**src/rtl/fetch_pc_stage_pkg.sv**
```systemverilog
// Shared encodings for the MIPS fetch stage: next-PC selects, exception codes, reset PC.
package fetch_pc_stage_pkg;
  localparam logic [1:0]  NPC_PC4 = 2'b00;
  localparam logic [1:0]  NPC_BR  = 2'b01;
  localparam logic [1:0]  NPC_J   = 2'b10;
  localparam logic [1:0]  NPC_JR  = 2'b11;

  localparam logic [4:0]  EXC_NONE = 5'd0;
  localparam logic [4:0]  EXC_ADEL = 5'd4;

  localparam logic [31:0] PC_RESET_DEF = 32'h0000_3000;
endpackage

```
**src/rtl/fetch_npc_calc.sv**
```systemverilog
// Combinational next-PC: sequential, branch, jump and register-jump targets plus select.
module fetch_npc_calc
  import fetch_pc_stage_pkg::*;
(
  input  logic [31:0] f_pc_i,
  input  logic [31:0] d_pc_i,
  input  logic [1:0]  npc_sel_i,
  input  logic        br_taken_i,
  input  logic [15:0] imm16_i,
  input  logic [25:0] index26_i,
  input  logic [31:0] rs_val_i,
  output logic [31:0] npc_o
);
  logic [31:0] pc4, br_tgt, j_tgt;

  assign pc4    = f_pc_i + 32'd4;
  // Targets are relative to the delay-slot PC, which is D_pc + 4.
  assign br_tgt = d_pc_i + 32'd4 + {{14{imm16_i[15]}}, imm16_i, 2'b00};
  assign j_tgt  = {d_pc_i[31:28], index26_i, 2'b00};

  always_comb begin
    npc_o = pc4;
    case (npc_sel_i)
      NPC_BR:  npc_o = br_taken_i ? br_tgt : pc4;
      NPC_J:   npc_o = j_tgt;
      NPC_JR:  npc_o = rs_val_i;
      default: npc_o = pc4;
    endcase
  end
endmodule

```
**src/rtl/fetch_pc_stage.sv**
```systemverilog
// MIPS F-stage: PC register, next-PC select and F/D pipeline register.
// FETCH_EXC_EN enables address-error (AdEL) detection on the fetch address.
module fetch_pc_stage
  import fetch_pc_stage_pkg::*;
#(
  parameter logic [31:0] PC_RESET = PC_RESET_DEF,
  parameter logic [31:0] IM_BASE  = 32'h0000_3000,
  parameter logic [31:0] IM_LIMIT = 32'h0000_6FFC
) (
  input  logic        clk,
  input  logic        reset,
  input  logic        stall,
  input  logic        flush,
  input  logic [1:0]  npc_sel,
  input  logic        br_taken,
  input  logic [15:0] D_imm16,
  input  logic [25:0] D_index26,
  input  logic [31:0] D_rs_val,
  input  logic [31:0] F_instr,
  output logic [31:0] F_pc,
  output logic [31:0] D_pc,
  output logic [31:0] D_instr,
  output logic [31:0] D_pc8,
  output logic [4:0]  D_exc_code
);
  logic [31:0] f_pc_q, d_pc_q, d_instr_q, npc;
  logic [31:0] fetch_instr;
  logic [4:0]  fetch_code;

  fetch_npc_calc u_npc (
    .f_pc_i    (f_pc_q),
    .d_pc_i    (d_pc_q),
    .npc_sel_i (npc_sel),
    .br_taken_i(br_taken),
    .imm16_i   (D_imm16),
    .index26_i (D_index26),
    .rs_val_i  (D_rs_val),
    .npc_o     (npc)
  );

`ifdef FETCH_EXC_EN
  logic       fetch_exc;
  logic [4:0] d_exc_q;

  assign fetch_exc   = (f_pc_q[1:0] != 2'b00) || (f_pc_q < IM_BASE) || (f_pc_q > IM_LIMIT);
  assign fetch_code  = fetch_exc ? EXC_ADEL : EXC_NONE;
  // A faulting fetch must not deliver its (bogus) word downstream.
  assign fetch_instr = fetch_exc ? 32'd0 : F_instr;

  always_ff @(posedge clk or posedge reset) begin
    if (reset)      d_exc_q <= EXC_NONE;
    else if (flush) d_exc_q <= EXC_NONE;
    else if (!stall) d_exc_q <= fetch_code;
  end
  assign D_exc_code = d_exc_q;
`else
  logic unused_im;
  assign unused_im   = ^{IM_BASE, IM_LIMIT};
  assign fetch_code  = EXC_NONE;
  assign fetch_instr = F_instr;
  assign D_exc_code  = fetch_code;
`endif

  always_ff @(posedge clk or posedge reset) begin
    if (reset)       f_pc_q <= PC_RESET;
    else if (!stall) f_pc_q <= npc;
  end

  // Flush wins over stall so a bubble can be injected while F is held.
  always_ff @(posedge clk or posedge reset) begin
    if (reset) begin
      d_pc_q    <= PC_RESET;
      d_instr_q <= 32'd0;
    end else if (flush) begin
      d_pc_q    <= f_pc_q;
      d_instr_q <= 32'd0;
    end else if (!stall) begin
      d_pc_q    <= f_pc_q;
      d_instr_q <= fetch_instr;
    end
  end

  assign F_pc    = f_pc_q;
  assign D_pc    = d_pc_q;
  assign D_instr = d_instr_q;
  assign D_pc8   = d_pc_q + 32'd8;
endmodule

```
**config.mk**
```make
export PLATFORM = ihp-sg13g2
export DESIGN_NAME = fetch_pc_stage
export DESIGN_NICKNAME = d
export VERILOG_FILES = /design/src/rtl/fetch_pc_stage_pkg.sv /design/src/rtl/fetch_npc_calc.sv /design/src/rtl/fetch_pc_stage.sv
export SDC_FILE = /design/constraint.sdc
export NUM_CORES = 1
export LEC_CHECK = 0
export ABC_AREA = 0
export BUFFER_PORTS_ARGS = -buffer_cell sg13g2_buf_1
export CORE_AREA = 25 25 245 226
export CTS_CLUSTER_SIZE = 8
export DETAILED_ROUTE_END_ITERATION = 12
export DIE_AREA = 0 0 270 251
export GPL_ROUTABILITY_DRIVEN = 0
export PLACE_DENSITY = 0.48
export SYNTH_ARGS = -nofsm -noshare
export SYNTH_HDL_FRONTEND = slang
export SYNTH_SLANG_ARGS = --single-unit
```
**constraint.sdc**
```tcl
create_clock -name clk -period 3.7 [get_ports clk]
set_input_delay 0.555 -clock clk [delete_from_list [all_inputs] [get_ports clk]]
set_output_delay 0.555 -clock clk [all_outputs]
set_load 0.01 [all_outputs]
```
Yosys cells after proc, flatten, opt, wreduce, memory -nomap -nowiden
Cells that the tools add are included.
{"block": "word_totals", "reg_bits": 96, "in_bits": 113, "out_inout_bits": 133}
{"block": "op_classes", "addsub": 4, "eq_ne": 4, "muxes": 6}
{"cell": "two-way mux 32 bit", "n": 5}
{"cell": "case mux 32 bit (3 select lines)", "n": 1}
{"cell": "adder 32 x 3 -> 32 bit, second input constant", "n": 2}
{"cell": "adder 32 bit", "n": 1}
{"cell": "adder 32 x 4 -> 32 bit, second input constant", "n": 1}
{"cell": "equality test 2 bit, second input constant", "n": 2}
{"cell": "equality test 2 x 1 -> 1 bit, second input constant", "n": 1}
{"cell": "inequality test 2 x 1 -> 1 bit, second input constant", "n": 1}

Logic depth before layout (Yosys ltp)
Gate-level depths: netlist (run 1).
{"block": "depth", "depth_word": 4, "mapped_depth": 13}

Hierarchy
From an unflattened synthesis (run 1), not the netlist that was laid out.
{"block": "hier_totals", "hier_cells": 948, "area_unflattened_um2": 13830.5}
{"mod": "fetch_pc_stage", "n_inst": 1, "cells_each": 375, "area_each_um2": 7754.7}
{"mod": "fetch_npc_calc", "n_inst": 1, "cells_each": 573, "area_each_um2": 6075.8}

Least setup slack after synthesis (run 1)
OpenSTA, ideal clock, no wires.
{"block": "synth_path", "path_type": "reg2out", "start": "reg d_pc_q[6] (netlist: D_pc[6])", "end": "out D_pc8[28]", "arrival_time_ps": 1772, "required_ps": 3145, "path_slack_ps": 1373, "path_stages_with_launch": 13, "n_path_buf": 3, "cell_sequence": "dfrbpq_1 > buf_8 > and4_1 > buf_2 > and4_1 > nand3_1 > nor3_2 > nand3_1 > nor3_1 > and2_1 > buf_4 > nand3_1 > xnor2_1"}
{"block": "synth_via", "elab_chain_len": 1}
{"item": "start, declared", "line": "fetch_pc_stage.sv:26", "text": "logic [31:0] f_pc_q, d_pc_q, d_instr_q, npc;"}
{"item": "start signal, assigned", "line": "fetch_pc_stage.sv:75", "text": "d_pc_q <= f_pc_q;"}
{"item": "start signal, assigned", "line": "fetch_pc_stage.sv:78", "text": "d_pc_q <= f_pc_q;"}
{"item": "adder 32 x 4 -> 32 bit", "line": "fetch_pc_stage.sv:86", "text": "assign D_pc8 = d_pc_q + 32'd8;"}
{"item": "end, declared", "line": "fetch_pc_stage.sv:23", "text": "output logic [31:0] D_pc8,"}
Every way passes these cells.

Final worst setup path (run 1)
Ends and elaborated chain as after synthesis.

==> flow_summary.html, run 1 <==
<table>
<tr><th>Metric</th><th>Value</th></tr>
<tr><th colspan="2">STA</th></tr>
<tr><td>Number of max-fanout violations in the final report</td><td>1</td></tr>
<tr><td>Number of endpoints failing setup at the final stage</td><td>0</td></tr>
<tr><td>Transition time at the pin with the least slew margin</td><td>683 ps</td></tr>
<tr><td>Headroom to the max-slew limit</td><td>0.728</td></tr>
<tr><td>Number of hold-slack violations in the final timing report</td><td>0</td></tr>
<tr><td>Maximum frequency from static timing analysis</td><td>317 MHz</td></tr>
<tr><td>Post-route setup slack</td><td>548 ps</td></tr>
<tr><td>Final sum of negative setup slack</td><td>0 ps</td></tr>
<tr><td>Fin crit share</td><td>0.852</td></tr>
<tr><td>Number of max-slew violations in the final report</td><td>0</td></tr>
<tr><td>Min Tclk post-route</td><td>3150 ps</td></tr>
<tr><td>Setup repair after global routing missed its margin</td><td>no</td></tr>
<tr><td>Clk_skew</td><td>14.6 ps</td></tr>
<tr><th colspan="2">Synthesis</th></tr>
<tr><td>Most repeated cell in the gate-level netlist after synthesis</td><td>nand2_1</td></tr>
<tr><td>Cell types occupying the most area after synthesis</td><td>dfrbpq_1 (34%), nand2_1 (7.6%), mux2_1 (6.9%)</td></tr>
<tr><td>Synth cell types</td><td>36</td></tr>
<tr><td>Mean instance size in the synthesized netlist</td><td>13.8 sq um</td></tr>
<tr><td>Number of flip-flops and latches in the synthesized netlist</td><td>96</td></tr>
<tr><td>Number of warning messages in the yosys log</td><td>1</td></tr>
<tr><td>Yosys top cell area share</td><td>0.343</td></tr>
<tr><td>Sequential element share of the synthesized area</td><td>0.343</td></tr>
<tr><td>Cell area after technology mapping</td><td>13,700 sq um</td></tr>
<tr><td>Cell count after synthesis</td><td>993</td></tr>
<tr><td>Post-synth top area cell</td><td>dfrbpq_1</td></tr>
<tr><td>Most instantiated flip-flop cell in the synthesis netlist</td><td>dfrbpq_1</td></tr>
<tr><td>Most frequent cells after synthesis</td><td>nand2_1 (143), dfrbpq_1 (96), buf_1 (88), a21oi_1 (84), o21ai_1 (73)</td></tr>
<tr><th colspan="2">Die</th></tr>
<tr><td>Die X-Extent</td><td>270 um</td></tr>
<tr><td>Die Outline Area</td><td>67,800 sq um</td></tr>
<tr><td># rows</td><td>52</td></tr>
<tr><td>Effective utilization at floorplan</td><td>0.318</td></tr>
<tr><td>Taps Inserted</td><td>0</td></tr>
<tr><td>Core area</td><td>43,100 sq um</td></tr>
<tr><td>Overall die height</td><td>251 um</td></tr>
<tr><td>IO Pins</td><td>246</td></tr>
<tr><th colspan="2">CTS</th></tr>
<tr><td>Number of instances resized during post-cts repair</td><td>0</td></tr>
<tr><td>CTS hold repair buffers</td><td>0</td></tr>
<tr><td>CTS H-tree depth</td><td>4</td></tr>
<tr><td>Clock insertion delay at the later pin of the skew report</td><td>310 ps</td></tr>
<tr><td>Number of sinks driven by the clock tree</td><td>96</td></tr>
<tr><td>Root Buffer</td><td>buf_8</td></tr>
<tr><td>CTS clk-pin slew, worst paths</td><td>30 ps</td></tr>
<tr><td>Buffer depth of the longest clock path</td><td>2</td></tr>
<tr><td>CTS tree</td><td>done</td></tr>
<tr><td>Number of clock buffers inserted by TritonCTS</td><td>17</td></tr>
<tr><td>Count of buffers added by post-CTS timing repair for setup</td><td>0</td></tr>
<tr><th colspan="2">Drt</th></tr>
<tr><td>Residual DRC count</td><td>0</td></tr>
<tr><td>First-pass iteration count of the detailed router</td><td>4</td></tr>
<tr><td>Total length of routed Metal4 wires</td><td>613 um</td></tr>
<tr><td>Number of nets still failing antenna checks after routing</td><td>0</td></tr>
<tr><td>Routed wire length</td><td>40,600 um</td></tr>
<tr><td>Number of vias in the routed layout</td><td>7,523</td></tr>
<tr><td>Vias/cell</td><td>6.13</td></tr>
<tr><td>Routed wl Metal3</td><td>18,800 um</td></tr>
<tr><td>Drt wl/cell</td><td>33.1 um</td></tr>
<tr><td>WL Metal2</td><td>21,200 um</td></tr>
<tr><td>Iteration-0 DRC count of the detailed router</td><td>368</td></tr>
<tr><th colspan="2">Final layout</th></tr>
<tr><td>Area grow syn2layout</td><td>15.5%</td></tr>
<tr><td>Layout Cell Area excl Fill</td><td>15,800 sq um</td></tr>
<tr><td>Layout Nets</td><td>1,343</td></tr>
<tr><td>Number of antenna diodes</td><td>0</td></tr>
<tr><td>Final Util</td><td>0.367</td></tr>
<tr><td>Fraction of layout cells with a size suffix above 1</td><td>0.0220</td></tr>
<tr><td>Footprint of the multi-input gates</td><td>7710 sq um</td></tr>
<tr><td>Number of inserted filler cells in the final layout</td><td>2,910</td></tr>
<tr><td>Non-Filler Instances</td><td>1,228</td></tr>
<tr><td>Seq. cell area</td><td>4700 sq um</td></tr>
<tr><th colspan="2">Power and ir drop</th></tr>
<tr><td>Reg power frac</td><td>0.480</td></tr>
<tr><td>Relative contribution of the clock network to total power</td><td>0.270</td></tr>
<tr><td>Reported net switching power</td><td>1.01 mW</td></tr>
<tr><td>Switching share of power</td><td>0.280</td></tr>
<tr><td>Combinational power share</td><td>0.250</td></tr>
<tr><td>Maximum VDD drop</td><td>5.39 mV</td></tr>
<tr><td>Internal power</td><td>2.59 mW</td></tr>
<tr><td>Leak pwr</td><td>1750 nW</td></tr>
<tr><td>Power per standard cell area</td><td>227 nW/um^2</td></tr>
<tr><th colspan="2">Worst setup path</th></tr>
<tr><td>Critical path cell sequence</td><td>and4_1 -&gt; and4_1 -&gt; nand3_1 -&gt; nor3_2 -&gt; nand3_1 -&gt; nor3_1 -&gt; and2_1 -&gt; nand3_1 -&gt; xnor2_1 -&gt; buf_1</td></tr>
<tr><td>Top cell family by delay on the critical path</td><td>simple AND/OR/NAND/NOR gates</td></tr>
<tr><td>Most common cell on crit path</td><td>nand3_1</td></tr>
<tr><td>Highest fanout seen on the critical path</td><td>8</td></tr>
<tr><td>Worst setup path category</td><td>register to primary output</td></tr>
<tr><td>Worst path bufs/invs</td><td>1</td></tr>
<tr><td>Critical Path Sink Type</td><td>primary output</td></tr>
<tr><td>Required time of the critical path</td><td>3140 ps</td></tr>
<tr><td>Data arrival time at the worst-slack endpoint</td><td>2600 ps</td></tr>
<tr><td>CP max-delay cell</td><td>nor3_1</td></tr>
<tr><td>CP Launch Type</td><td>register</td></tr>
<tr><td>Largest stage delay, worst path</td><td>390 ps</td></tr>
<tr><th colspan="2">GRT</th></tr>
<tr><td>Global-route total usage across every layer</td><td>0.0771</td></tr>
<tr><td>Via count of the first global-routing pass</td><td>7,820</td></tr>
<tr><td>First-pass GRT wire length</td><td>58,400 um</td></tr>
<tr><td>Largest net degree at the start of global routing</td><td>17</td></tr>
<tr><td>Number of antenna violations at the first check in global routing</td><td>0</td></tr>
<tr><td>Total overflow reported by the global router</td><td>0</td></tr>
<tr><th colspan="2">Flow run</th></tr>
<tr><td>Number of max-capacitance violations reported</td><td>0</td></tr>
<tr><th colspan="2">Place</th></tr>
<tr><td>Minimum setup slack after placement</td><td>759 ps</td></tr>
<tr><td>Total cell area at the placement stage</td><td>15,100 sq um</td></tr>
<tr><td>I/O Buffers</td><td>240</td></tr>
<tr><td>Sum of net half-perimeters after detailed placement</td><td>34,100 um</td></tr>
<tr><td>Dpl cells</td><td>1,211</td></tr>
<tr><th colspan="2">Status</th></tr>
<tr><td>Violations in the final reports</td><td>max-fanout violations</td></tr>
<tr><td>Result of the run</td><td>complete, but fails checks</td></tr>
<tr><th colspan="2">Min path</th></tr>
<tr><td>Hold Path Class</td><td>register to register</td></tr>
</table>
-- final timing paths --
check | cells past startpoint | start | end | slack [ps]
worst min-delay path | 2 | D_instr[28]$_DFFE_PP0P_ | D_instr[28]$_DFFE_PP0P_ | 300
max in group asynchronous | 6 | reset | F_pc[12]$_DFFE_PP1N_ | 2240
worst max-delay path | 10 | D_pc[6]$_DFFE_PP0P_ | D_pc8[28] | 550
worst max register to register | 10 | D_pc[4]$_DFFE_PP0P_ | F_pc[31]$_DFFE_PP0N_ | 1170
min in group asynchronous | 2 | reset | D_instr[14]$_DFFE_PP0P_ | 560
worst min register to register | 2 | D_instr[28]$_DFFE_PP0P_ | D_instr[28]$_DFFE_PP0P_ | 300
-- worst reg2reg max path: stages, from the launching register on --
cell	delay (ps)
dfrbpq_1	190
buf_1	180
nor2_1	80
a21oi_1	170
a21oi_2	90
o21ai_1	250
a221oi_1	270
a221oi_1	630
mux2_1	290
xnor2_1	100
a221oi_1	130
-- power groups by stage --
stage,Clock (mW),Combinational [mW],Sequential (mW)
finish,0.973,0.901,1.73
global route,1.04,1.01,1.75
CTS,0.995,0.918,1.73
detailed placement,0,0.912,1.74
global placement,0,0.917,1.74
floorplan,0,0.649,1.69
-- routing by layer --
metal,track usage,share of wire
Metal2,0.183,0.52
Metal3,0.130,0.46
Metal4,0,0.015
Metal5,0,0
-- registers in the layout, summed over array words and instances, names as in the netlist --
signal	flops
D_pc	32
F_pc	32
D_instr	32
-- through the flow --
stage                     hold WS (ps)  total power [mW]
final                              296              3.60
after CTS                          300              3.64
after global placement             287              2.65
after global routing               312              3.80
after detailed placement           291              2.65
after floorplan                    303              2.34
-- layout make-up --
| type | instances | share of cell area |
|---|---|---|
| clock buffer | 17 | 0.0473 |
| inverter | 44 | 0.0151 |
| sequential | 96 | 0.297 |
| timing repair buffer | 330 | 0.151 |
| multi-input combinational | 736 | 0.487 |
| tie | 5 | 0.00229 |
-- logic make-up (layout without fill, tap and decap cells) --
kind of cell | Yosys count | after routing | synth area share
AND/OR/NAND/NOR | 387 | 387 | 0.248
AO/OA/AOI/OAI | 222 | 222 | 0.165
buffers and inverters | 160 | 391 | 0.0938
flip-flops | 96 | 96 | 0.343
XOR/XNOR | 72 | 72 | 0.0763
multiplexers | 55 | 55 | 0.0732
other | 1 | 5 | 0.000530
-- layout by cell type, fill, tap and decap left out, drive strengths merged --
cell type,instances
a21o,22
o21ai,73
a22oi,18
nand4,23
nor4,20
dfrbpq,96
xor2,22
or2,10
and4,3
nor3,32
and2,20
or4,7
and3,10
nor2,51
nand2b,18
a21oi,85
nor2b,6
tielo,5
inv,44
mux2,55
a221oi,24
nand3,34
or3,4
xnor2,50
nand3b,6
nand2,143
buf,347
No activity file was read; power rests on OpenSTA's default activity.
==> inputs of run 2 (changes only) <==
CORE_AREA = 25 25 188 175   (was 25 25 245 226)
CTS_BUF_LIST = sg13g2_buf_4 sg13g2_buf_8 sg13g2_buf_16   (was unset)
DIE_AREA = 0 0 213 200   (was 0 0 270 251)
PLACE_DENSITY = 0.84   (was 0.48)
SYNTH_HIERARCHICAL = 1   (was unset)
==> run 2 against run 1 <==
The flow still finishes with violations (max-fanout violations). Critical path depth shrank 4. Clock power down 2%. Largest power group unchanged. Largest cell class unchanged. Sequential power up 3%. Sequential cell count did not move. Via count is 0.86% higher. Count of clock-buffer cells in the layout is the same. Combinational power rose by 30%. Routed wire length down 13%. Synthesized cell count fell by 4.5%. Cell area up 2.6%. Final cell count barely moved. Power up 8.8%.
==> flow_summary.html, run 2 <==
<table>
<tr><th>Metric</th><th>Value</th></tr>
<tr><th colspan="2">CTS</th></tr>
<tr><td>CTS clk-pin slew, worst paths</td><td>30 ps</td></tr>
<tr><td>Count of buffers added by post-CTS timing repair for setup</td><td>0</td></tr>
<tr><td>Number of instances resized during post-cts repair</td><td>0</td></tr>
<tr><td>Root Buffer</td><td>buf_8</td></tr>
<tr><td>Clock insertion delay at the later pin of the skew report</td><td>300 ps</td></tr>
<tr><td>CTS hold repair buffers</td><td>0</td></tr>
<tr><td>Number of sinks driven by the clock tree</td><td>96</td></tr>
<tr><td>Number of clock buffers inserted by TritonCTS</td><td>17</td></tr>
<tr><td>CTS tree</td><td>done</td></tr>
<tr><td>CTS H-tree depth</td><td>4</td></tr>
<tr><td>Buffer depth of the longest clock path</td><td>2</td></tr>
<tr><th colspan="2">STA</th></tr>
<tr><td>Number of endpoints failing setup at the final stage</td><td>0</td></tr>
<tr><td>Min Tclk post-route</td><td>2550 ps</td></tr>
<tr><td>Maximum frequency from static timing analysis</td><td>393 MHz</td></tr>
<tr><td>Transition time at the pin with the least slew margin</td><td>562 ps</td></tr>
<tr><td>Setup repair after global routing missed its margin</td><td>no</td></tr>
<tr><td>Number of max-fanout violations in the final report</td><td>1</td></tr>
<tr><td>Final sum of negative setup slack</td><td>0 ps</td></tr>
<tr><td>Fin crit share</td><td>0.688</td></tr>
<tr><td>Number of max-slew violations in the final report</td><td>0</td></tr>
<tr><td>Clk_skew</td><td>6.93 ps</td></tr>
<tr><td>Headroom to the max-slew limit</td><td>0.776</td></tr>
<tr><td>Number of hold-slack violations in the final timing report</td><td>0</td></tr>
<tr><th colspan="2">Worst setup path</th></tr>
<tr><td>Worst path bufs/invs</td><td>2</td></tr>
<tr><td>CP Launch Type</td><td>register</td></tr>
<tr><td>Reg2Reg Depth</td><td>10</td></tr>
<tr><td>Required time of the critical path</td><td>3140 ps</td></tr>
<tr><td>Data arrival time at the worst-slack endpoint</td><td>1990 ps</td></tr>
<tr><td>Highest fanout seen on the critical path</td><td>7</td></tr>
<tr><td>Largest stage delay, worst path</td><td>430 ps</td></tr>
<tr><td>Setup slack, reg-to-reg</td><td>1350 ps</td></tr>
<tr><td>Endpoint of the lowest-slack register-to-register path</td><td>F_pc[29]$_DFFE_PP0N_</td></tr>
<tr><td>Worst reg2reg startpoint</td><td>F_pc[2]$_DFFE_PP0N_</td></tr>
<tr><td>CP max-delay cell</td><td>nor4_2</td></tr>
<tr><td>Critical path cell sequence</td><td>nand4_1 -&gt; nor4_2 -&gt; buf_1 -&gt; nand4_1 -&gt; xnor2_1 -&gt; buf_1</td></tr>
<tr><td>Worst setup path category</td><td>register to primary output</td></tr>
<tr><td>Top cell family by delay on the critical path</td><td>simple AND/OR/NAND/NOR gates</td></tr>
<tr><td>Critical Path Sink Type</td><td>primary output</td></tr>
<tr><th colspan="2">Die</th></tr>
<tr><td>Die Outline Area</td><td>42,600 sq um</td></tr>
<tr><td>Overall die height</td><td>200 um</td></tr>
<tr><td>Effective utilization at floorplan</td><td>0.578</td></tr>
<tr><td>Die X-Extent</td><td>213 um</td></tr>
<tr><td>Core area</td><td>23,900 sq um</td></tr>
<tr><td>IO Pins</td><td>246</td></tr>
<tr><td>Taps Inserted</td><td>0</td></tr>
<tr><td># rows</td><td>39</td></tr>
<tr><th colspan="2">Final layout</th></tr>
<tr><td>Most frequent standard cell in the layout excluding fill and tap cells</td><td>buf_1</td></tr>
<tr><td>Number of antenna diodes</td><td>0</td></tr>
<tr><td>Area grow syn2layout</td><td>17.4%</td></tr>
<tr><td>Layout Nets</td><td>1,342</td></tr>
<tr><td>Fraction of layout cells with a size suffix above 1</td><td>0.0236</td></tr>
<tr><td>Seq. cell area</td><td>4700 sq um</td></tr>
<tr><td>Non-Filler Instances</td><td>1,227</td></tr>
<tr><td>Commonest non-fill, non-tap cells in the layout</td><td>buf_1 (339), nand2_1 (100), dfrbpq_1 (96)</td></tr>
<tr><td>Number of inserted filler cells in the final layout</td><td>1,183</td></tr>
<tr><td>Footprint of the multi-input gates</td><td>8070 sq um</td></tr>
<tr><td>Layout Cell Area excl Fill</td><td>16,200 sq um</td></tr>
<tr><th colspan="2">GRT</th></tr>
<tr><td>Via count of the first global-routing pass</td><td>7,575</td></tr>
<tr><td>Global-route total usage across every layer</td><td>0.108</td></tr>
<tr><td>First-pass GRT wire length</td><td>52,900 um</td></tr>
<tr><td>Total overflow reported by the global router</td><td>0</td></tr>
<tr><td>Largest net degree at the start of global routing</td><td>17</td></tr>
<tr><td>Number of antenna violations at the first check in global routing</td><td>0</td></tr>
<tr><th colspan="2">Synthesis</th></tr>
<tr><td>Sequential element share of the synthesized area</td><td>0.340</td></tr>
<tr><td>Most frequent cells after synthesis</td><td>nand2_1 (100), dfrbpq_1 (96), mux2_1 (83), xnor2_1 (75), a21oi_1 (67)</td></tr>
<tr><td>Number of warning messages in the yosys log</td><td>4</td></tr>
<tr><td>Post-synth top area cell</td><td>dfrbpq_1</td></tr>
<tr><td>Most repeated cell in the gate-level netlist after synthesis</td><td>nand2_1</td></tr>
<tr><td>Cell area after technology mapping</td><td>13,800 sq um</td></tr>
<tr><td>Mean instance size in the synthesized netlist</td><td>14.6 sq um</td></tr>
<tr><td>Cell count after synthesis</td><td>948</td></tr>
<tr><td>Yosys top cell area share</td><td>0.340</td></tr>
<tr><td>Most instantiated flip-flop cell in the synthesis netlist</td><td>dfrbpq_1</td></tr>
<tr><td>Number of flip-flops and latches in the synthesized netlist</td><td>96</td></tr>
<tr><td>Synth cell types</td><td>34</td></tr>
<tr><td>Cell types occupying the most area after synthesis</td><td>dfrbpq_1 (34%), mux2_1 (11%), xnor2_1 (7.9%)</td></tr>
<tr><th colspan="2">Drt</th></tr>
<tr><td>Vias/cell</td><td>6.18</td></tr>
<tr><td>Routed wire length</td><td>35,400 um</td></tr>
<tr><td>WL Metal2</td><td>18,100 um</td></tr>
<tr><td>Iteration-0 DRC count of the detailed router</td><td>534</td></tr>
<tr><td>Number of nets still failing antenna checks after routing</td><td>0</td></tr>
<tr><td>Residual DRC count</td><td>0</td></tr>
<tr><td>Drt wl/cell</td><td>28.9 um</td></tr>
<tr><td>Number of vias in the routed layout</td><td>7,588</td></tr>
<tr><td>Total length of routed Metal4 wires</td><td>1200 um</td></tr>
<tr><td>Routed wl Metal3</td><td>16,100 um</td></tr>
<tr><td>First-pass iteration count of the detailed router</td><td>5</td></tr>
<tr><th colspan="2">Status</th></tr>
<tr><td>Result of the run</td><td>complete, but fails checks</td></tr>
<tr><td>Violations in the final reports</td><td>max-fanout violations</td></tr>
<tr><th colspan="2">Place</th></tr>
<tr><td>Sum of net half-perimeters after detailed placement</td><td>29,400 um</td></tr>
<tr><td>Dpl cells</td><td>1,210</td></tr>
<tr><td>Total cell area at the placement stage</td><td>15,500 sq um</td></tr>
<tr><td>I/O Buffers</td><td>240</td></tr>
<tr><th colspan="2">Min path</th></tr>
<tr><td>Endpoint of the worst hold-timing path</td><td>D_pc[12]$_DFFE_PP1P_</td></tr>
<tr><td>Hold Path Class</td><td>register to register</td></tr>
<tr><td>Hold Path Depth</td><td>2</td></tr>
<tr><td>Launch point of the worst hold path</td><td>F_pc[12]$_DFFE_PP1N_</td></tr>
<tr><th colspan="2">Power and ir drop</th></tr>
<tr><td>Overall power consumption</td><td>3.92 mW</td></tr>
<tr><td>Maximum VDD drop</td><td>2.78 mV</td></tr>
<tr><td>Power per standard cell area</td><td>241 nW/um^2</td></tr>
<tr><td>Leak pwr</td><td>575 nW</td></tr>
<tr><th colspan="2">Flow run</th></tr>
<tr><td>Number of max-capacitance violations reported</td><td>0</td></tr>
</table>
run 2: changes by cell type in the layout (fill, tap and decap cells not counted), moves of 10 or more:
| cell | delta |
|---|---|
| mux2_1 | +31 |
| a21oi_1 | -17 |
| buf_1 | +10 |
| nand2b_1 | +31 |
| a21o_1 | -15 |
| xnor2_1 | +25 |
| nand2_1 | -43 |
| nor2b_1 | +13 |
run 2: how the worst max path moves through the flow:
| stage | slack, ps | depth (start not counted) | end | start |
|---|---|---|---|---|
| after floorplan | 1280 | 1 | D_instr[0]$_DFFE_PP0P_ | reset |
| after CTS | 1090 | 6 | D_pc8[31] | D_pc[5]$_DFFE_PP0P_ |
| final | 1150 | 6 | D_pc8[31] | D_pc[5]$_DFFE_PP0P_ |
| after global routing | 960 | 6 | D_pc8[31] | D_pc[5]$_DFFE_PP0P_ |
| after global placement | 1120 | 11 | F_pc[27]$_DFFE_PP0N_ | D_imm16[0] |
| after detailed placement | 1070 | 11 | F_pc[19]$_DFFE_PP0N_ | D_imm16[0] |
run 2: cells by family after synthesis:
| kind of cell | count (synthesis) | share of synthesized area |
|---|---|---|
| AO/OA/AOI/OAI | 183 | 0.134 |
| multiplexers | 86 | 0.113 |
| AND/OR/NAND/NOR | 357 | 0.227 |
| XOR/XNOR | 104 | 0.109 |
| other | 1 | 0.000525 |
| buffers and inverters | 121 | 0.0757 |
| flip-flops | 96 | 0.340 |
run 2: layout make-up:
| cell class | instances | share of cell area |
|---|---|---|
| Tie cell | 5 | 0.00223 |
| Sequential cell | 96 | 0.290 |
| Clock buffer | 17 | 0.0461 |
| Multi-Input combinational cell | 730 | 0.497 |
| Timing Repair Buffer | 340 | 0.152 |
| Inverter | 39 | 0.0131 |
run 2: per-stage QoR:
step | hold WS (ps) | util | setup WS [ps]
after global routing | 301 | 0.679 | 961
after CTS | 283 | 0.679 | 1090
final | 280 | 0.679 | 1150
after floorplan | 263 | - | 1280
after detailed placement | 275 | 0.648 | 1070
after global placement | 270 | 0.648 | 1120
run 2: report_power, final:
group	total, mW	internal, mW	switching, mW
Combinational	1.17	0.520	0.649
Sequential	1.79	1.62	0.171
Clock	0.954	0.647	0.307
run 2: worst min-delay path, cell delays in order, from the launching register on:
cell and delay [ps]:
dfrbpq_1 170, nand2_1 40, o21ai_1 40
run 2: per-layer routing:
metal   vias up  part of all wire  GRT usage
Metal1     3875                 -          -
Metal2     3512              0.51      0.263
Metal3      198              0.45      0.179
Metal4        3             0.034   0.000940
Metal5        -           0.00073          0
==> inputs of run 3 (changes only) <==
ABC_AREA = 1   (was 0)
CORE_AREA = 25 25 192 179   (was 25 25 188 175)
DIE_AREA = 0 0 217 204   (was 0 0 213 200)
PLACE_DENSITY = 0.74   (was 0.84)
clock period = 2.08 ns   (was 3.7 ns; I/O delays follow)
==> run 3 against run 2 <==
The run ends with max-fanout violations, negative setup slack unresolved. Clock skew is 1.4 ps lower. Clock power is 84% higher. Sequential power is 80% higher. Power is 86% higher. Global-route usage is 0.29 points lower. Register-to-register slack worse by 2000 ps. Utilization is 2.2 points lower. Hold slack worse by 110 ps. Combinational power is 95% higher. Critical path depth is 26 higher. Highest routed layer unchanged.
==> flow_summary.html, run 3 <==
<table>
<tr><th>Metric</th><th>Value</th></tr>
<tr><th colspan="2">Synthesis</th></tr>
<tr><td>Number of flip-flops and latches in the synthesized netlist</td><td>96</td></tr>
<tr><td>Post-synth top area cell</td><td>dfrbpq_1</td></tr>
<tr><td>Share of synthesized cell area in and, or, nand and nor gates</td><td>0.224</td></tr>
<tr><td>Most repeated cell in the gate-level netlist after synthesis</td><td>nand2_1</td></tr>
<tr><td>Mean instance size in the synthesized netlist</td><td>13.8 sq um</td></tr>
<tr><td>Synth cell types</td><td>32</td></tr>
<tr><td>Share of the synthesized area in compound gates (AO/OA/AOI/OAI)</td><td>0.148</td></tr>
<tr><td>Sequential element share of the synthesized area</td><td>0.396</td></tr>
<tr><td>Cell types occupying the most area after synthesis</td><td>dfrbpq_1 (40%), o21ai_1 (8.7%), nand2_1 (8.5%)</td></tr>
<tr><td>Xor/xnor share of the synthesized area</td><td>0.0953</td></tr>
<tr><td>Cell area after technology mapping</td><td>11,900 sq um</td></tr>
<tr><td>Multiplexer share of the synthesized area</td><td>0.0643</td></tr>
<tr><td>Combinational family with the most area after synthesis</td><td>simple AND/OR/NAND/NOR gates</td></tr>
<tr><td>Most frequent cells after synthesis</td><td>nand2_1 (139), o21ai_1 (114), inv_1 (106), dfrbpq_1 (96), xnor2_1 (59)</td></tr>
<tr><td>Most instantiated flip-flop cell in the synthesis netlist</td><td>dfrbpq_1</td></tr>
<tr><td>Yosys top cell area share</td><td>0.396</td></tr>
<tr><td>Number of warning messages in the yosys log</td><td>4</td></tr>
<tr><td>Cell count after synthesis</td><td>859</td></tr>
<tr><th colspan="2">Place</th></tr>
<tr><td>Minimum setup slack after placement</td><td>-533 ps</td></tr>
<tr><td>Dpl cells</td><td>1,254</td></tr>
<tr><td>I/O Buffers</td><td>240</td></tr>
<tr><td>Total cell area at the placement stage</td><td>14,900 sq um</td></tr>
<tr><td>Sum of net half-perimeters after detailed placement</td><td>26,900 um</td></tr>
<tr><th colspan="2">CTS</th></tr>
<tr><td>Number of sinks driven by the clock tree</td><td>96</td></tr>
<tr><td>Clock insertion delay at the later pin of the skew report</td><td>300 ps</td></tr>
<tr><td>Buffer depth of the longest clock path</td><td>2</td></tr>
<tr><td>Root Buffer</td><td>buf_8</td></tr>
<tr><td>CTS clk-pin slew, worst paths</td><td>30 ps</td></tr>
<tr><td>CTS tree</td><td>done</td></tr>
<tr><td>Number of clock buffers inserted by TritonCTS</td><td>17</td></tr>
<tr><td>CTS hold repair buffers</td><td>0</td></tr>
<tr><td>CTS H-tree depth</td><td>4</td></tr>
<tr><th colspan="2">STA</th></tr>
<tr><td>Number of hold-slack violations in the final timing report</td><td>0</td></tr>
<tr><td>Number of endpoints failing setup at the final stage</td><td>32</td></tr>
<tr><td>Number of max-slew violations in the final report</td><td>0</td></tr>
<tr><td>Worst hold margin</td><td>167 ps</td></tr>
<tr><td>Maximum frequency from static timing analysis</td><td>362 MHz</td></tr>
<tr><td>Clk_skew</td><td>5.57 ps</td></tr>
<tr><td>Post-route setup slack</td><td>-686 ps</td></tr>
<tr><td>Headroom to the max-slew limit</td><td>0.814</td></tr>
<tr><td>Min Tclk post-route</td><td>2770 ps</td></tr>
<tr><td>Transition time at the pin with the least slew margin</td><td>466 ps</td></tr>
<tr><td>Fin crit share</td><td>1.33</td></tr>
<tr><td>Setup repair after global routing missed its margin</td><td>yes</td></tr>
<tr><td>Final sum of negative setup slack</td><td>-10,670 ps</td></tr>
<tr><td>Number of max-fanout violations in the final report</td><td>1</td></tr>
<tr><th colspan="2">Drt</th></tr>
<tr><td>Drt wl/cell</td><td>24.9 um</td></tr>
<tr><td>Number of vias in the routed layout</td><td>7,467</td></tr>
<tr><td>Residual DRC count</td><td>0</td></tr>
<tr><td>Iteration-0 DRC count of the detailed router</td><td>468</td></tr>
<tr><td>Number of nets still failing antenna checks after routing</td><td>0</td></tr>
<tr><td>Total length of routed Metal4 wires</td><td>1280 um</td></tr>
<tr><td>First-pass iteration count of the detailed router</td><td>5</td></tr>
<tr><td>Routed wire length</td><td>34,200 um</td></tr>
<tr><td>Routed wl Metal3</td><td>16,300 um</td></tr>
<tr><td>WL Metal2</td><td>16,500 um</td></tr>
<tr><td>Vias/cell</td><td>5.43</td></tr>
<tr><th colspan="2">Final layout</th></tr>
<tr><td>Most frequent standard cell in the layout excluding fill and tap cells</td><td>buf_1</td></tr>
<tr><td>Commonest non-fill, non-tap cells in the layout</td><td>buf_1 (464), nand2_1 (134), inv_1 (114), o21ai_1 (114), dfrbpq_1 (89)</td></tr>
<tr><td>Layout Nets</td><td>1,474</td></tr>
<tr><td>Final Util</td><td>0.657</td></tr>
<tr><td>Number of antenna diodes</td><td>0</td></tr>
<tr><td>Layout Cell Area excl Fill</td><td>16,500 sq um</td></tr>
<tr><td>Non-Filler Instances</td><td>1,374</td></tr>
<tr><td>Area grow syn2layout</td><td>39.3%</td></tr>
<tr><td>Fraction of layout cells with a size suffix above 1</td><td>0.101</td></tr>
<tr><th colspan="2">Worst setup path</th></tr>
<tr><td>Required time of the critical path</td><td>2260 ps</td></tr>
<tr><td>Critical Path Sink Type</td><td>register</td></tr>
<tr><td>Worst path depth</td><td>32</td></tr>
<tr><td>Largest stage delay, worst path</td><td>190 ps</td></tr>
<tr><td>Setup slack, reg-to-reg</td><td>-690 ps</td></tr>
<tr><td>Worst path bufs/invs</td><td>0</td></tr>
<tr><td>CP max-delay cell</td><td>dfrbpq_2</td></tr>
<tr><td>Worst setup path category</td><td>register to register</td></tr>
<tr><td>Worst reg2reg startpoint</td><td>F_pc[3]$_DFFE_PP0N_</td></tr>
<tr><td>Destination of the critical timing path</td><td>F_pc[31]$_DFFE_PP0N_</td></tr>
<tr><td>Top cell family by delay on the critical path</td><td>simple AND/OR/NAND/NOR gates</td></tr>
<tr><td>Highest fanout seen on the critical path</td><td>2</td></tr>
<tr><td>Data arrival time at the worst-slack endpoint</td><td>2950 ps</td></tr>
<tr><td>Most common cell on crit path</td><td>nand2_2</td></tr>
<tr><td>Reg2Reg Depth</td><td>32</td></tr>
<tr><td>CP Launch Type</td><td>register</td></tr>
<tr><td>Start point of the critical path</td><td>F_pc[3]$_DFFE_PP0N_</td></tr>
<tr><td>Endpoint of the lowest-slack register-to-register path</td><td>F_pc[31]$_DFFE_PP0N_</td></tr>
<tr><th colspan="2">GRT</th></tr>
<tr><td>Via count of the first global-routing pass</td><td>7,848</td></tr>
<tr><td>First-pass GRT wire length</td><td>54,000 um</td></tr>
<tr><td>Number of antenna violations at the first check in global routing</td><td>0</td></tr>
<tr><td>Global-route total usage across every layer</td><td>0.106</td></tr>
<tr><td>Total overflow reported by the global router</td><td>0</td></tr>
<tr><td>Largest net degree at the start of global routing</td><td>17</td></tr>
<tr><th colspan="2">Die</th></tr>
<tr><td>Effective utilization at floorplan</td><td>0.472</td></tr>
<tr><td>Taps Inserted</td><td>0</td></tr>
<tr><td>Die Outline Area</td><td>44,300 sq um</td></tr>
<tr><td>Overall die height</td><td>204 um</td></tr>
<tr><td>Core area</td><td>25,200 sq um</td></tr>
<tr><td>IO Pins</td><td>246</td></tr>
<tr><td># rows</td><td>40</td></tr>
<tr><td>Die X-Extent</td><td>217 um</td></tr>
<tr><th colspan="2">Flow run</th></tr>
<tr><td>Number of max-capacitance violations reported</td><td>0</td></tr>
<tr><th colspan="2">Min path</th></tr>
<tr><td>Hold Path Class</td><td>input pin to register</td></tr>
<tr><th colspan="2">Status</th></tr>
<tr><td>Violations in the final reports</td><td>max-fanout violations, negative setup slack</td></tr>
<tr><td>Result of the run</td><td>complete, but fails checks</td></tr>
<tr><th colspan="2">Power and ir drop</th></tr>
<tr><td>Maximum VDD drop</td><td>10.7 mV</td></tr>
<tr><td>Power per standard cell area</td><td>439 nW/um^2</td></tr>
<tr><td>Overall power consumption</td><td>7.26 mW</td></tr>
<tr><td>Leak pwr</td><td>634 nW</td></tr>
</table>
==> run 3: logic make-up after synthesis <==
logic type / Yosys count
other cells: 1
flops: 96
buf+inv: 143
xor+xnor: 78
compound gates: 179
simple gates: 320
mux: 42
==> run 3: layout make-up <==
| type | count | area [sq um] |
|---|---|---|
| fill | 1341 | 8640 |
| multi-input combinational | 619 | 6440 |
| sequential | 96 | 4720 |
| timing repair buffer | 515 | 3930 |
| clock buffer | 17 | 749 |
| inverter | 107 | 597 |
| clock inverter | 15 | 81.6 |
| tie | 5 | 36.3 |
==> run 3: per-layer routing <==
layer,up-vias,GRT usage,part of all wire
Metal5,-,0,0.0011
Metal4,6,0.00564,0.037
Metal3,233,0.179,0.48
Metal2,3321,0.245,0.48
Metal1,3907,-,-
==> run 3: repair_timing <==
item | 4_1_cts | 5_1_grt
setup buffers | 143 | 35
resized for setup | 34 | 33
pin swaps | 15 | 14
endpoints found under the setup margin | 26 | 41
cloned | 0 | 0
==> run 3: how the worst min path moves through the flow <==
| stage | startpoint | endpoint | slack [ps] | depth (start not counted) |
|---|---|---|---|---|
| after global placement | D_instr[10]$_DFFE_PP0P_ | D_instr[10]$_DFFE_PP0P_ | 290 | 2 |
| after global routing | F_instr[7] | D_instr[7]$_DFFE_PP0P_ | 140 | 3 |
| final | F_instr[7] | D_instr[7]$_DFFE_PP0P_ | 170 | 3 |
| after CTS | F_instr[7] | D_instr[7]$_DFFE_PP0P_ | 140 | 3 |
| after floorplan | F_pc[13]$_DFFE_PP1N_ | F_pc[13]$_DFFE_PP1N_ | 270 | 2 |
| after detailed placement | D_instr[0]$_DFFE_PP0P_ | D_instr[0]$_DFFE_PP0P_ | 290 | 2 |
==> run 3: worst reg2reg max path, delay by kind of cell, from the launching register on <==
kind,cells,stage delay [ps]
compound gates,1,100
xor+xnor,1,110
mux,1,130
simple gates,29,2110
flops,1,190
==> run 3: report_power, final <==
part           internal, mW  switching [mW]  total, mW
Clock                  1.17           0.588       1.76
Combinational          1.03            1.26       2.28
Sequential             2.95           0.268       3.22
